### src/rtl/tile_scroll_addr_gen_pkg.sv
// Shared constants and types for the tilemap scroll / VRAM address generator.
package tile_scroll_addr_gen_pkg;

  localparam int H_TOTAL_DEF   = 384;
  localparam int LOOKAHEAD_DEF = 8;
  localparam int NUM_LAYERS    = 2;

  localparam logic [2:0] REG_XA_HI = 3'd0;
  localparam logic [2:0] REG_XA_LO = 3'd1;
  localparam logic [2:0] REG_YA    = 3'd2;
  localparam logic [2:0] REG_XB_HI = 3'd4;
  localparam logic [2:0] REG_XB_LO = 3'd5;
  localparam logic [2:0] REG_YB    = 3'd6;

  localparam logic [2:0] PH_A0 = 3'd0;
  localparam logic [2:0] PH_A1 = 3'd1;
  localparam logic [2:0] PH_B0 = 3'd2;
  localparam logic [2:0] PH_B1 = 3'd3;

  // Strobes fire one slot after the layer's fetch pair completes
  localparam logic [2:0] PH_HA2 = 3'd2;
  localparam logic [2:0] PH_HB2 = 3'd4;

  typedef enum logic { LAYER_A = 1'b0, LAYER_B = 1'b1 } layer_e;

  typedef struct packed {
    logic [8:0] x;
    logic [7:0] y;
  } scroll_t;

endpackage

### src/rtl/tile_scroll_addr_gen_if.sv
// CPU register-write bus into the scroll address generator.
interface tile_scroll_addr_gen_if;
  logic       CPU_CS;
  logic       CPU_WE;
  logic [2:0] CPU_A;
  logic [7:0] CPU_D;

  modport master (output CPU_CS, CPU_WE, CPU_A, CPU_D);
  modport slave  (input  CPU_CS, CPU_WE, CPU_A, CPU_D);
endinterface

### src/rtl/tile_scroll_regs.sv
// Shadow/active scroll registers; shadow takes CPU writes, active reloads at line start.
module tile_scroll_regs
  import tile_scroll_addr_gen_pkg::*;
(
  input  logic                         CLK_6M,
  input  logic                         RST,
  input  logic                         line_start,
  tile_scroll_addr_gen_if.slave        cpu,
  output scroll_t                      scr_a,
  output scroll_t                      scr_b
);

  scroll_t sh_a, sh_b, nx_a, nx_b;

  always_comb begin
    nx_a = sh_a;
    nx_b = sh_b;
    if (cpu.CPU_CS && cpu.CPU_WE) begin
      case (cpu.CPU_A)
        REG_XA_HI: nx_a.x[8]   = cpu.CPU_D[0];
        REG_XA_LO: nx_a.x[7:0] = cpu.CPU_D;
        REG_YA:    nx_a.y      = cpu.CPU_D;
        REG_XB_HI: nx_b.x[8]   = cpu.CPU_D[0];
        REG_XB_LO: nx_b.x[7:0] = cpu.CPU_D;
        REG_YB:    nx_b.y      = cpu.CPU_D;
        default: ;
      endcase
    end
  end

  // Active copy takes the post-write shadow so a write on the line-start edge lands this line
  always_ff @(posedge CLK_6M) begin
    if (RST) begin
      sh_a  <= '0;
      sh_b  <= '0;
      scr_a <= '0;
      scr_b <= '0;
    end else begin
      sh_a <= nx_a;
      sh_b <= nx_b;
      if (line_start) begin
        scr_a <= nx_a;
        scr_b <= nx_b;
      end
    end
  end

endmodule

### src/rtl/tile_scroll_addr_gen.sv
// H counter, per-layer scrolled coordinates and the 8-pixel VRAM fetch/strobe sequencer.
module tile_scroll_addr_gen
  import tile_scroll_addr_gen_pkg::*;
#(
  parameter int H_TOTAL   = H_TOTAL_DEF,
  parameter int LOOKAHEAD = LOOKAHEAD_DEF
) (
  input  logic                  CLK_6M,
  input  logic                  RST,
  input  logic                  H_START,
  input  logic [7:0]            V,
  input  logic                  FLIP,
  tile_scroll_addr_gen_if.slave cpu,
  output logic [12:0]           VA,
  output logic                  LAYER,
  output logic                  CPU_SLOT,
  output logic                  HA2,
  output logic                  HB2,
  output logic [2:0]            FINE_A,
  output logic [2:0]            FINE_B,
  output logic [2:0]            ROW_A,
  output logic [2:0]            ROW_B
);

  localparam logic [8:0] H_LAST    = 9'(H_TOTAL - 1);
  localparam logic [8:0] H_LEAD    = 9'(LOOKAHEAD);
  localparam logic [8:0] H_FLIP_HX = 9'(H_TOTAL - 1 - LOOKAHEAD);

  logic [8:0] h;
  logic       line_start;

  assign line_start = H_START | (h == H_LAST);

  always_ff @(posedge CLK_6M) begin
    if (RST)             h <= '0;
    else if (line_start) h <= '0;
    else                 h <= h + 9'd1;
  end

  scroll_t scr_a, scr_b;

  tile_scroll_regs u_regs (
    .CLK_6M     (CLK_6M),
    .RST        (RST),
    .line_start (line_start),
    .cpu        (cpu),
    .scr_a      (scr_a),
    .scr_b      (scr_b)
  );

  // Modulo-512 / modulo-256 wrap falls out of the fixed widths
  logic [8:0] hx;
  logic [7:0] vy;
  assign hx = FLIP ? (H_FLIP_HX - h) : (h + H_LEAD);
  assign vy = FLIP ? ~V : V;

  logic [NUM_LAYERS-1:0][8:0] scr_x, eff_x;
  logic [NUM_LAYERS-1:0][7:0] scr_y, eff_y;
  assign scr_x = {scr_b.x, scr_a.x};
  assign scr_y = {scr_b.y, scr_a.y};

  for (genvar l = 0; l < NUM_LAYERS; l++) begin : g_layer
    assign eff_x[l] = hx + scr_x[l];
    assign eff_y[l] = vy + scr_y[l];
  end

  logic [2:0]  phase;
  layer_e      sel;
  logic        fetch;
  logic [12:0] va_nx;

  assign phase = h[2:0];
  assign sel   = layer_e'(phase[1]);
  assign fetch = ~phase[2];
  assign va_nx = {sel, eff_y[sel][7:3], eff_x[sel][8:3], phase[0]};

  always_ff @(posedge CLK_6M) begin
    if (RST) begin
      VA       <= '0;
      LAYER    <= LAYER_A;
      CPU_SLOT <= 1'b0;
      HA2      <= 1'b0;
      HB2      <= 1'b0;
      FINE_A   <= '0;
      FINE_B   <= '0;
      ROW_A    <= '0;
      ROW_B    <= '0;
    end else begin
      HA2      <= (phase == PH_HA2);
      HB2      <= (phase == PH_HB2);
      CPU_SLOT <= phase[2];
      if (fetch) begin
        VA    <= va_nx;
        LAYER <= sel;
      end
      if (phase == PH_A0) begin
        FINE_A <= eff_x[LAYER_A][2:0];
        FINE_B <= eff_x[LAYER_B][2:0];
        ROW_A  <= eff_y[LAYER_A][2:0];
        ROW_B  <= eff_y[LAYER_B][2:0];
      end
    end
  end

endmodule

### src/flat_wrapper.sv
// flat-port wrapper written by rule: the top's interface ports become plain ports
module tile_scroll_addr_gen_flat import tile_scroll_addr_gen_pkg::*;
#(
  parameter int H_TOTAL   = H_TOTAL_DEF,
  parameter int LOOKAHEAD = LOOKAHEAD_DEF
)
  (CLK_6M, RST, H_START, V, FLIP, VA, LAYER, CPU_SLOT, HA2, HB2, FINE_A, FINE_B, ROW_A, ROW_B, cpu_CPU_CS, cpu_CPU_WE, cpu_CPU_A, cpu_CPU_D);
  tile_scroll_addr_gen_if cpu_i ();
  input  logic CLK_6M;
  input  logic RST;
  input  logic H_START;
  input  logic [7:0] V;
  input  logic FLIP;
  output logic [12:0] VA;
  output logic LAYER;
  output logic CPU_SLOT;
  output logic HA2;
  output logic HB2;
  output logic [2:0] FINE_A;
  output logic [2:0] FINE_B;
  output logic [2:0] ROW_A;
  output logic [2:0] ROW_B;
  input wire logic [$bits(cpu_i.CPU_CS)-1:0] cpu_CPU_CS;
  input wire logic [$bits(cpu_i.CPU_WE)-1:0] cpu_CPU_WE;
  input wire logic [$bits(cpu_i.CPU_A)-1:0] cpu_CPU_A;
  input wire logic [$bits(cpu_i.CPU_D)-1:0] cpu_CPU_D;
  assign cpu_i.CPU_CS = cpu_CPU_CS;
  assign cpu_i.CPU_WE = cpu_CPU_WE;
  assign cpu_i.CPU_A = cpu_CPU_A;
  assign cpu_i.CPU_D = cpu_CPU_D;
  tile_scroll_addr_gen #(.H_TOTAL(H_TOTAL), .LOOKAHEAD(LOOKAHEAD)) u_core (.CLK_6M(CLK_6M), .RST(RST), .H_START(H_START), .V(V), .FLIP(FLIP), .cpu(cpu_i), .VA(VA), .LAYER(LAYER), .CPU_SLOT(CPU_SLOT), .HA2(HA2), .HB2(HB2), .FINE_A(FINE_A), .FINE_B(FINE_B), .ROW_A(ROW_A), .ROW_B(ROW_B));
endmodule
### config.mk
export PLATFORM = asap7
export DESIGN_NAME = tile_scroll_addr_gen_flat
export DESIGN_NICKNAME = d
export VERILOG_FILES = /design/src/rtl/tile_scroll_addr_gen_pkg.sv /design/src/rtl/tile_scroll_addr_gen_if.sv /design/src/rtl/tile_scroll_regs.sv /design/src/rtl/tile_scroll_addr_gen.sv /design/src/flat_wrapper.sv
export SDC_FILE = /design/constraint.sdc
export NUM_CORES = 1
export LEC_CHECK = 0
export ABC_AREA = 1
export BUFFER_PORTS_ARGS = -buffer_cell BUFx4_ASAP7_75t_R
export CAP_MARGIN = 20
export CORE_ASPECT_RATIO = 0.6
export CORE_MARGIN = 1.2
export CORE_UTILIZATION = 55
export CORNER = TC
export CTS_BUF_LIST = BUFx4_ASAP7_75t_R
export DETAILED_ROUTE_END_ITERATION = 6
export GPL_TIMING_DRIVEN = 0
export PLACE_DENSITY = 0.77
export SYNTH_ARGS = -nofsm -noshare
export SYNTH_HDL_FRONTEND = slang
export SYNTH_SLANG_ARGS = --single-unit
### constraint.sdc
# times in ps, capacitances in fF
create_clock -name CLK_6M -period 450 [get_ports CLK_6M]
set_clock_uncertainty 5 [all_clocks]
set_input_delay 90 -clock CLK_6M [delete_from_list [all_inputs] [get_ports CLK_6M]]
set_output_delay 90 -clock CLK_6M [all_outputs]
set_load 2 [all_outputs]
==> impl_metrics.yaml, run 1 <==
status:
  outcome: "finished, final reports clean"
yosys:
  post_synth.cell_area_avg_um2: 0.121
  synth_cell_type_count: 34
  dominant_combinational_cell_family_by_area_after_synthesis: "compound AO/OA/AOI/OAI gates"
  synthesis.yosys.warnings: 1
  synth_xor_area_frac: 0.0751
  synth.ff_latch_count: 105
  syn_inst: 761
  async_flop_share: 0
  netlist_top_cells_area: "DFFHQNx1_ASAP7_75t_R 33%, NAND2x1_ASAP7_75t_R 8.4%, INVx1_ASAP7_75t_R 7.2%"
  area_of_the_mapped_netlist_um2: 92.2
  synth-compound-area-share: 0.254
  synth_area_leader_cell: "DFFHQNx1_ASAP7_75t_R"
  netlist.area_leader.share: 0.332
  synthesis.nets: 793
  dominantRegCellSynth: "DFFHQNx1_ASAP7_75t_R"
  synth_simple_gate_area_share: 0.186
  post_synth_fa_ha_maj_area_fraction: 0.0183
  share_of_synthesized_area_occupied_by_flip_flops_and_latches: 0.332
  synth.most_common_cell: "INVx1_ASAP7_75t_R"
  ys_top_cells_by_count: "152 x INVx1_ASAP7_75t_R, 105 x DFFHQNx1_ASAP7_75t_R, 88 x NAND2x1_ASAP7_75t_R"
sta:
  setup_tns_after_final_layout_ps: 0
  final_period_minus_worst_setup_slack_ps: 394
  slew_violations: 0
  finalHoldViolCount: 0
  worstMarginPinSlew_ps: 71.6
  grt_setup_unrepaired: "no"
  maxClockFrequency_mhz: 2540
  timing.slew.headroom: 0.776
  final-setup-viol-count: 0
  post-route-period-util: 0.875
  setup_ws_ps: 56.1
grt:
  vias_in_the_first_global_route: 5551
  grt_start_max_net_pins: 21
  grt_first_pass_wirelength_um: 2800
  overflow: 0
  grtUsageTotal: 0.0935
drt:
  post-route-drc-count: 0
  drtAntennaViolNets: 0
  detail_route.wirelength_um: 1780
  detail_route.wl_per_cell_um: 1.98
  vias_per_cell: 6.92
  drt_iter0_markers: 172
  dr_total_vias: 6235
  dr.pass1.iters: 3
finish:
  antenna_cells: 0
  drive_above_1_share: 0.379
  fin_nets: 856
  synthToLayoutAreaGrowth_pct: 10.6
die:
  die_area_um2: 238
  io-pin-count: 54
  floorplan.die.width_um: 19.1
  core.rowCount: 36
  placeableCoreArea_um2: 162
  height_of_the_die_um: 12.4
  initial_utilization: 0.570
setup_path:
  setup_slack_on_the_worst_flop_to_flop_path_ps: 69
  worstPathRequired_ps: 501
  reg2reg_depth: 14
  cp_common_cell: "AOI21x1_ASAP7_75t_R"
  endpoint: "u_core.VA[6]"
  rr_endpoint: "u_core.VA[6]"
  timing_worst_setup_path_type: "input pin to flop"
  worstPathBufferInverterCount: 6
  critical_path.startpoint_type: "input pin"
  crit-reg2reg-launch: "u_core.h[1]"
  critical_path.top_delay_family: "buffers and inverters"
  critical_path_peak_fanout: 10
  critPathMaxStageDelay_ps: 45
  worst-path-stages: 17
  critPathLaunch: "FLIP"
  worst_setup_path_end_kind: "flop"
  worstPathCellList: "BUFx4, BUFx12f, BUFx12f, XNOR2x2, INVx1, FAx1, INVx1, NOR2x1, OAI21x1, AOI21x1, NAND2x1, AOI21x1, AOI21x1, INVx1, NAND2x1, AOI21x1, AOI21x1"
  crit_path_top_delay_cell: "XNOR2x2_ASAP7_75t_R"
  cp.arrival_ps: 444
place:
  preCtsSetupSlack_ps: -19.3
  dpl.hpwl_um: 1460
  gpl.final_weighted_congestion: 0.544
  place.port_buffers: 52
clock_tree:
  clock-sinks: 105
  cts-hold-fix-buffers: 0
  insertion_delay_ps: 70
  cts_resized: 0
  postCtsSetupRepairBufs: 0
  max-clock-path-buffers: 2
  cts_max_level: 3
  number_of_clock_buffers_inserted_by_tritoncts: 9
  cts_tree: "built"
  worst_setup_hold_path_clk_slew_ps: 35
  clock_tree.root_cell: "BUFx4_ASAP7_75t_R"
worst_hold_path:
  hold_path_depth: 1
  timing.hold.worst.class: "flop to flop"
pwr:
  total_power_draw_uw: 621
  power-per-cell-area_nw_per_um2: 6100
  leakagePower_nw: 91.5
  power.ir.vdd_worst_v: 0.00287
run:
  cap_violations: 0
## state kept, by name, indices dropped and copies added, names as in the netlist
register	flops
u_core.CPU_SLOT	1
u_core.FINE_A	3
u_core.FINE_B	3
u_core.HA2	1
u_core.HB2	1
u_core.LAYER	1
u_core.ROW_A	3
u_core.ROW_B	3
u_core.VA	12
u_core.h	9
u_core.u_regs.scr_a	17
u_core.u_regs.scr_b	17
u_core.u_regs.sh_a	17
u_core.u_regs.sh_b	17
## layout by cell type, fill, tap and decap left out, types with 2 or more instances in the layout
| master | n |
|---|---|
| DFFHQNx1_ASAP7_75t_R | 105 |
| BUFx4f_ASAP7_75t_R | 2 |
| BUFx6f_ASAP7_75t_R | 2 |
| NOR2x2_ASAP7_75t_R | 4 |
| NAND2x1_ASAP7_75t_R | 88 |
| OA21x2_ASAP7_75t_R | 32 |
| BUFx4_ASAP7_75t_R | 61 |
| XNOR2x2_ASAP7_75t_R | 9 |
| CKINVDCx8_ASAP7_75t_R | 2 |
| OAI21x1_ASAP7_75t_R | 24 |
| FAx1_ASAP7_75t_R | 7 |
| AND3x1_ASAP7_75t_R | 21 |
| NAND3x1_ASAP7_75t_R | 6 |
| MAJx2_ASAP7_75t_R | 2 |
| INVx1_ASAP7_75t_R | 152 |
| AOI21x1_ASAP7_75t_R | 43 |
| INVx2_ASAP7_75t_R | 5 |
| AO21x1_ASAP7_75t_R | 21 |
| OR2x2_ASAP7_75t_R | 2 |
| AND2x2_ASAP7_75t_R | 20 |
| NOR3x1_ASAP7_75t_R | 2 |
| NAND2x2_ASAP7_75t_R | 3 |
| XOR2x2_ASAP7_75t_R | 32 |
| AOI221x1_ASAP7_75t_R | 3 |
| AO22x1_ASAP7_75t_R | 3 |
| BUFx2_ASAP7_75t_R | 62 |
| OA211x2_ASAP7_75t_R | 35 |
| BUFx12f_ASAP7_75t_R | 2 |
| OA22x2_ASAP7_75t_R | 34 |
| NOR2x1_ASAP7_75t_R | 35 |
## area by class of cell
cell class | count | area, um2
fillers | 823 | 59.8
multi-input cells | 432 | 49.1
flip-flops and latches | 105 | 30.6
inverters | 156 | 6.88
plain buffers | 68 | 5.57
repair buffers | 52 | 5.31
well taps | 72 | 2.10
clock inverters | 7 | 1.40
clock buffers | 9 | 0.919
## logic make-up (layout without fill, tap and decap cells)
family	count (synthesis)	in the layout
buffers and inverters	224	292
AO/OA/AOI/OAI	198	198
flip-flops	105	105
AND/OR/NAND/NOR	182	182
adder cells (fa/ha/maj)	9	9
XOR/XNOR	43	43
## worst min-delay path by stage
stage	from	to	slack, ps
after detailed placement	u_core.FINE_B[1]	u_core.FINE_B[1]	49
after global placement	u_core.FINE_A[2]	u_core.FINE_A[2]	48
after CTS	RST	u_core.CPU_SLOT	47
after floorplan	u_core.FINE_A[2]	u_core.FINE_A[2]	46
after global routing	RST	u_core.CPU_SLOT	48
final	u_core.FINE_A[2]	u_core.FINE_A[2]	48
## stage by stage
stage	hold slack (ps)	utilization	instance area [um2]	instances
after floorplan	46.4	-	92.2	761
after global placement	48.1	0.616	99.6	885
after detailed placement	49.4	0.616	99.6	885
after CTS	47.0	0.630	102	901
after global routing	47.6	0.630	102	901
final	47.7	0.630	102	901
## metal layers
metal / share of wire / GRT usage / wire length, um / vias up
M2: 0.48 / 0.257 / 858 / 3378
M3: 0.41 / 0.160 / 736 / 340
M6: 0 / 0 / 0 / 0
M4: 0.089 / 0.0250 / 159 / 34
M5: 0.014 / 0.0149 / 25 / 0
M1: - / - / - / 2483
M7: 0 / 0 / 0 / -
## report_power, final
group          leakage, nW  internal, mW  switching [mW]  total (mW)
combinational         65.9        0.0773          0.0827       0.160
sequential            23.5         0.294         0.00884       0.303
clock                 2.18        0.0485           0.110       0.158
## worst register-to-register path, stage delays in order (launching register included)
cell and delay, ps:
DFFHQNx1_ASAP7_75t_R 78, XNOR2x2_ASAP7_75t_R 54, INVx1_ASAP7_75t_R 19, FAx1_ASAP7_75t_R 31, INVx1_ASAP7_75t_R 26, NOR2x1_ASAP7_75t_R 16
OAI21x1_ASAP7_75t_R 17, AOI21x1_ASAP7_75t_R 14, NAND2x1_ASAP7_75t_R 22, AOI21x1_ASAP7_75t_R 19, AOI21x1_ASAP7_75t_R 20, INVx1_ASAP7_75t_R 13
NAND2x1_ASAP7_75t_R 13, AOI21x1_ASAP7_75t_R 13, AOI21x1_ASAP7_75t_R 13
Power figures use the tool's default switching activity.
==> inputs of run 2 (changes only) <==
--- a/config.mk
+++ b/config.mk
@@ -9,7 +9,6 @@
 export BUFFER_PORTS_ARGS = -buffer_cell BUFx4_ASAP7_75t_R
 export CAP_MARGIN = 20
 export CORE_ASPECT_RATIO = 0.6
-export CORE_MARGIN = 1.2
 export CORE_UTILIZATION = 55
 export CORNER = TC
 export CTS_BUF_LIST = BUFx4_ASAP7_75t_R
==> constraint.sdc (replaced) <==
# times in ps, capacitances in fF
create_clock -name CLK_6M -period 430 [get_ports CLK_6M]
set_clock_uncertainty 5 [all_clocks]
set_input_delay 86 -clock CLK_6M [delete_from_list [all_inputs] [get_ports CLK_6M]]
set_output_delay 86 -clock CLK_6M [all_outputs]
set_load 2 [all_outputs]
==> impl_metrics.yaml, run 2 (synthesis results as in run 1) <==
status:
  outcome: "finished, final reports clean"
setup_path:
  worstPathBufferInverterCount: 6
  worstPathRequired_ps: 481
  cp.arrival_ps: 445
  worstPathCellList: "BUFx4, BUFx12f, BUFx12f, XNOR2x2, INVx1, FAx1, INVx1, NOR2x1, OAI21x1, AOI21x1, NAND2x1, AOI21x1, AOI21x1, INVx1, NAND2x1, AOI21x1, AOI21x1"
  worst_setup_path_end_kind: "flop"
  critical_path.top_delay_family: "buffers and inverters"
  reg2reg_depth: 14
  critPathMaxStageDelay_ps: 45
  crit_path_top_delay_cell: "XNOR2x2_ASAP7_75t_R"
  critical_path_peak_fanout: 10
  rr_endpoint: "u_core.VA[6]"
  setup_slack_on_the_worst_flop_to_flop_path_ps: 45
  timing_worst_setup_path_type: "input pin to flop"
  cp_common_cell: "AOI21x1_ASAP7_75t_R"
  crit-reg2reg-launch: "u_core.h[1]"
  critical_path.startpoint_type: "input pin"
sta:
  timing.slew.headroom: 0.778
  finalHoldWorstSlack_ps: 46.7
  worstMarginPinSlew_ps: 71.1
  final-setup-viol-count: 0
  final_period_minus_worst_setup_slack_ps: 394
  maxClockFrequency_mhz: 2540
  finalHoldViolCount: 0
  grt_setup_unrepaired: "no"
  slew_violations: 0
  post-route-period-util: 0.916
drt:
  wl_m2_um: 852
  detail_route.wirelength_um: 1750
  detail_route.wl_per_cell_um: 1.94
  dr_total_vias: 6170
  drtAntennaViolNets: 0
  post-route-drc-count: 0
  vias_per_cell: 6.85
  m3WireLength_um: 707
  drt_iter0_markers: 126
  m4_wirelength_um: 165
  dr.pass1.iters: 4
grt:
  grtUsageTotal: 0.0967
  grt_busiest_layer: "M2"
  grt_first_pass_wirelength_um: 2770
  grt_util_m3: 0.159
  gr-usage-m2: 0.276
  grt_start_max_net_pins: 21
  grt_util_m4: 0.0275
  vias_in_the_first_global_route: 5487
  overflow: 0
finish:
  antenna_cells: 0
  fin_nets: 856
  synthToLayoutAreaGrowth_pct: 10.4
  mostFrequentLayoutCells: "152 x INVx1_ASAP7_75t_R, 105 x DFFHQNx1_ASAP7_75t_R, 88 x NAND2x1_ASAP7_75t_R"
  mostFrequentLayoutCell: "INVx1_ASAP7_75t_R"
  drive_above_1_share: 0.379
  fillCellCount: 858
pwr:
  swShare: 0.322
  net-switching-power_uw: 209
  share_of_power_burned_in_combinational_logic: 0.257
  total_power_draw_uw: 648
  pwr-share-seq: 0.489
  cell_internal_pwr_uw: 439
  power.ir.vdd_worst_v: 0.00424
  pwr-share-clk: 0.254
  power-per-cell-area_nw_per_um2: 6370
  leakagePower_nw: 91.5
die:
  io-pin-count: 54
  initial_utilization: 0.568
  floorplan.die.width_um: 18.7
  die_area_um2: 225
  core.rowCount: 36
  placeableCoreArea_um2: 162
  height_of_the_die_um: 12.0
run:
  cap_violations: 0
clock_tree:
  max-clock-path-buffers: 2
  worst_setup_hold_path_clk_slew_ps: 34
  cts_max_level: 3
  insertion_delay_ps: 69
  cts_tree: "built"
  cts_resized: 0
  clock-sinks: 105
  number_of_clock_buffers_inserted_by_tritoncts: 9
  postCtsSetupRepairBufs: 0
  cts-hold-fix-buffers: 0
  clock_tree.root_cell: "BUFx4_ASAP7_75t_R"
worst_hold_path:
  hold_path_depth: 1
  timing.hold.worst.class: "flop to flop"
  worst_hold_startpoint: "u_core.FINE_B[1]"
  timing.hold.worst_endpoint: "u_core.FINE_B[1]"
place:
  dpl.hpwl_um: 1460
  gpl.final_weighted_congestion: 0.578
  place.port_buffers: 52
-- run 2: cell types whose count changed in the layout (fill, tap and decap cells not counted), sizes merged --
cell	before	now
CKINVDC	3	2
INV	160	161
-- run 2: power groups by stage --
| stage | registers, mW | clock network, mW | logic, mW |
|---|---|---|---|
| floorplan | 0.328 | 0 | 0.132 |
| global placement | 0.329 | 0 | 0.165 |
| detailed placement | 0.330 | 0 | 0.167 |
| CTS | 0.317 | 0.167 | 0.167 |
| global route | 0.318 | 0.174 | 0.175 |
| finish | 0.317 | 0.165 | 0.167 |
-- run 2: stage by stage --
stage | worst slack [ps] | setup TNS (ps) | instances | cell area (um2) | util
detailed placement | -39.0 | -115 | 885 | 99.6 | 0.614
floorplan | 19.2 | 0 | 761 | 92.2 | -
global placement | -32.4 | -87.4 | 885 | 99.6 | 0.614
finish | 36.0 | 0 | 901 | 102 | 0.627
global route | 24.5 | 0 | 901 | 102 | 0.627
CTS | 37.5 | 0 | 901 | 102 | 0.627
-- run 2: worst max path at each step --
stage                     from            to  cells past startpoint
final                     FLIP  u_core.VA[6]                     17
after global routing      FLIP  u_core.VA[6]                     17
after CTS                 FLIP  u_core.VA[6]                     17
after detailed placement  FLIP  u_core.VA[6]                     17
after global placement    FLIP  u_core.VA[6]                     17
after floorplan           FLIP  u_core.VA[6]                     16
-- run 2: layout make-up --
| class | count | area (um2) | share of cell area |
|---|---|---|---|
| timing repair buffer | 52 | 5.31 | 0.0522 |
| clock buffer | 9 | 0.919 | 0.00903 |
| sequential | 105 | 30.6 | 0.301 |
| buffer | 68 | 5.57 | 0.0548 |
| multi-input combinational | 432 | 49.1 | 0.483 |
| inverter | 156 | 6.88 | 0.0677 |
| tap | 72 | 2.10 | 0.0206 |
| clock inverter | 7 | 1.22 | 0.0120 |
-- run 2: per-layer routing --
layer,vias up,share of wire
M1,2482,-
M2,3329,0.49
M3,332,0.40
M4,25,0.094
M5,2,0.015
M6,0,0
M7,-,0
==> inputs of run 3 (changes only) <==
--- a/config.mk
+++ b/config.mk
@@ -5,7 +5,6 @@
 export SDC_FILE = /design/constraint.sdc
 export NUM_CORES = 1
 export LEC_CHECK = 0
-export ABC_AREA = 1
 export BUFFER_PORTS_ARGS = -buffer_cell BUFx4_ASAP7_75t_R
 export CAP_MARGIN = 20
 export CORE_ASPECT_RATIO = 0.6
@@ -14,7 +13,7 @@
 export CTS_BUF_LIST = BUFx4_ASAP7_75t_R
 export DETAILED_ROUTE_END_ITERATION = 6
 export GPL_TIMING_DRIVEN = 0
-export PLACE_DENSITY = 0.77
+export PLACE_DENSITY = 0.8
 export SYNTH_ARGS = -nofsm -noshare
 export SYNTH_HDL_FRONTEND = slang
 export SYNTH_SLANG_ARGS = --single-unit
==> constraint.sdc (replaced) <==
# times in ps, capacitances in fF
create_clock -name CLK_6M -period 340 [get_ports CLK_6M]
set_clock_uncertainty 5 [all_clocks]
set_input_delay 68 -clock CLK_6M [delete_from_list [all_inputs] [get_ports CLK_6M]]
set_output_delay 68 -clock CLK_6M [all_outputs]
set_load 2 [all_outputs]
==> impl_metrics.yaml, run 3 <==
sta:
  final_period_minus_worst_setup_slack_ps: 430
  grt_setup_unrepaired: "yes"
  post-route-period-util: 1.26
  final-setup-viol-count: 7
  maxClockFrequency_mhz: 2330
  setup_tns_after_final_layout_ps: -400
  setup_ws_ps: -89.6
  timing.slew.headroom: 0.734
  finalHoldViolCount: 0
  worstMarginPinSlew_ps: 85.1
  slew_violations: 0
grt:
  grt_util_m3: 0.210
  grt_first_pass_wirelength_um: 2950
  grt_start_max_net_pins: 18
  gr-usage-m2: 0.254
  overflow: 0
  grt_busiest_layer: "M2"
  vias_in_the_first_global_route: 6025
  grt_util_m4: 0.0280
  grtUsageTotal: 0.106
clock_tree:
  worst_setup_hold_path_clk_slew_ps: 34
  clock-sinks: 105
  insertion_delay_ps: 69
  max-clock-path-buffers: 2
  cts-hold-fix-buffers: 0
  clock_tree.root_cell: "BUFx4_ASAP7_75t_R"
  number_of_clock_buffers_inserted_by_tritoncts: 9
  cts_max_level: 3
  cts_tree: "built"
yosys:
  async_flop_share: 0
  netlist.area_leader.share: 0.338
  share_of_synthesized_area_occupied_by_flip_flops_and_latches: 0.338
  synth.most_common_cell: "DFFHQNx1_ASAP7_75t_R"
  post_synth.cell_area_avg_um2: 0.132
  ys_top_cells_by_count: "105 x DFFHQNx1_ASAP7_75t_R, 86 x NAND2x1_ASAP7_75t_R, 76 x BUFx2_ASAP7_75t_R"
  synth_area_leader_cell: "DFFHQNx1_ASAP7_75t_R"
  synthesis.nets: 719
  syn_inst: 687
  area_of_the_mapped_netlist_um2: 90.6
  netlist_top_cells_area: "DFFHQNx1_ASAP7_75t_R 34%, XNOR2x2_ASAP7_75t_R 8.8%, NAND2x1_ASAP7_75t_R 8.3%"
  dominantRegCellSynth: "DFFHQNx1_ASAP7_75t_R"
  synth.ff_latch_count: 105
  synth_cell_type_count: 37
  synthesis.yosys.warnings: 1
finish:
  mostFrequentLayoutCells: "105 x DFFHQNx1_ASAP7_75t_R, 86 x NAND2x1_ASAP7_75t_R, 72 x BUFx2_ASAP7_75t_R"
  post-route-util: 0.632
  stdcell_count: 844
  register_area_um2: 30.6
  multi_input_area_um2: 51.4
  drive_above_1_share: 0.526
  fillCellCount: 791
  postLayoutCellArea_um2: 102
  synthToLayoutAreaGrowth_pct: 12.0
  mostFrequentLayoutCell: "DFFHQNx1_ASAP7_75t_R"
  antenna_cells: 0
  fin_nets: 799
drt:
  drt_iter0_markers: 183
  dr_total_vias: 6528
  wl_m2_um: 737
  m4_wirelength_um: 215
  vias_per_cell: 7.73
  detail_route.wl_per_cell_um: 2.25
  dr.pass1.iters: 4
  drtAntennaViolNets: 0
  detail_route.wirelength_um: 1900
  post-route-drc-count: 0
  m3WireLength_um: 899
die:
  die_area_um2: 222
  floorplan.die.width_um: 18.6
  height_of_the_die_um: 11.9
  placeableCoreArea_um2: 161
  initial_utilization: 0.564
  io-pin-count: 54
  core.rowCount: 36
setup_path:
  critical_path.startpoint_type: "flop"
  worst_setup_path_end_kind: "flop"
  crit_path_top_delay_cell: "DFFHQNx1_ASAP7_75t_R"
  critical_path_peak_fanout: 4
  critPathMaxStageDelay_ps: 62
  worstPathRequired_ps: 393
  worstPathCellList: "XOR2x2, OR2x2, FAx1, FAx1, AND3x2, AOI211x1, AOI21x1, MAJx2, MAJx2, XNOR2x1, AO21x1, AO32x1"
  setup_slack_on_the_worst_flop_to_flop_path_ps: -90
  timing_worst_setup_path_type: "flop to flop"
  cp.arrival_ps: 483
place:
  place.port_buffers: 49
  gpl.final_weighted_congestion: 0.600
  dpl.hpwl_um: 1450
  post_dp_cell_area_um2: 97.9
  placed_cells: 808
pwr:
  total_power_draw_uw: 840
  power.ir.vdd_worst_v: 0.00359
  leakagePower_nw: 92.9
  power-per-cell-area_nw_per_um2: 8270
worst_hold_path:
  timing.hold.worst.class: "input pin to flop"
run:
  cap_violations: 0
status:
  failing_checks: "negative setup slack"
  outcome: "complete, but fails checks"
run 3: worst paths after layout:
path / from / end / cells past startpoint
min reg2reg: u_core.VA[7] / u_core.VA[7] / 1
min: RST / u_core.FINE_B[0] / 2
max: u_core.h[0] / u_core.VA[5] / 12
max reg2reg: u_core.h[0] / u_core.VA[5] / 12
run 3: layer usage:
metal / up-vias / part of all wire
M4: 60 / 0.11
M6: 0 / 0.0011
M3: 428 / 0.47
M1: 2434 / -
M2: 3604 / 0.39
M5: 2 / 0.024
M7: - / 0
run 3: critical path: cells and delay by family (launching register included):
family	cells	cell delay, ps
XOR/XNOR	2	62
AO/OA/AOI/OAI	4	83
adder cells (fa/ha/maj)	4	141
AND/OR/NAND/NOR	2	63
flip-flops	1	62
run 3: cell families (layout without fill, tap and decap cells):
| family | Yosys count | count (layout) | synth area share |
|---|---|---|---|
| AOI/OAI and AO/OA | 180 | 180 | 0.242 |
| and+or+nand+nor | 176 | 176 | 0.172 |
| buffers and inverters | 141 | 226 | 0.0965 |
| DFF | 105 | 105 | 0.338 |
| xor gates and xnor gates | 71 | 71 | 0.126 |
| adders and majority gates | 14 | 14 | 0.0259 |
run 3: repair_timing:
action,in CTS,in global routing
cloned,0,0
gates resized for setup,5,4
pin swaps,18,17
endpoints found under the setup margin,8,17
setup buffers,17,5
run 3: area by class of cell:
type,instances,area share
plain buffers,79,0.0606
clock buffers,9,0.00905
clock inverters,7,0.00761
inverters,61,0.0266
multi-input cells,441,0.506
flip-flops and latches,105,0.302
well taps,72,0.0207
repair buffers,70,0.0679
run 3: per-stage QoR:
step / setup slack [ps] / hold WS, ps
final: -89.6 / 19.8
after global routing: -103 / 18.4
after CTS: -106 / 20.6
after detailed placement: -136 / 57.2
after global placement: -131 / 55.5
after floorplan: -106 / 52.4
run 3: power breakdown:
group	switching, mW	internal (mW)
combinational	0.107	0.139
sequential	0.0146	0.392
clock	0.130	0.0575
total	0.251	0.588
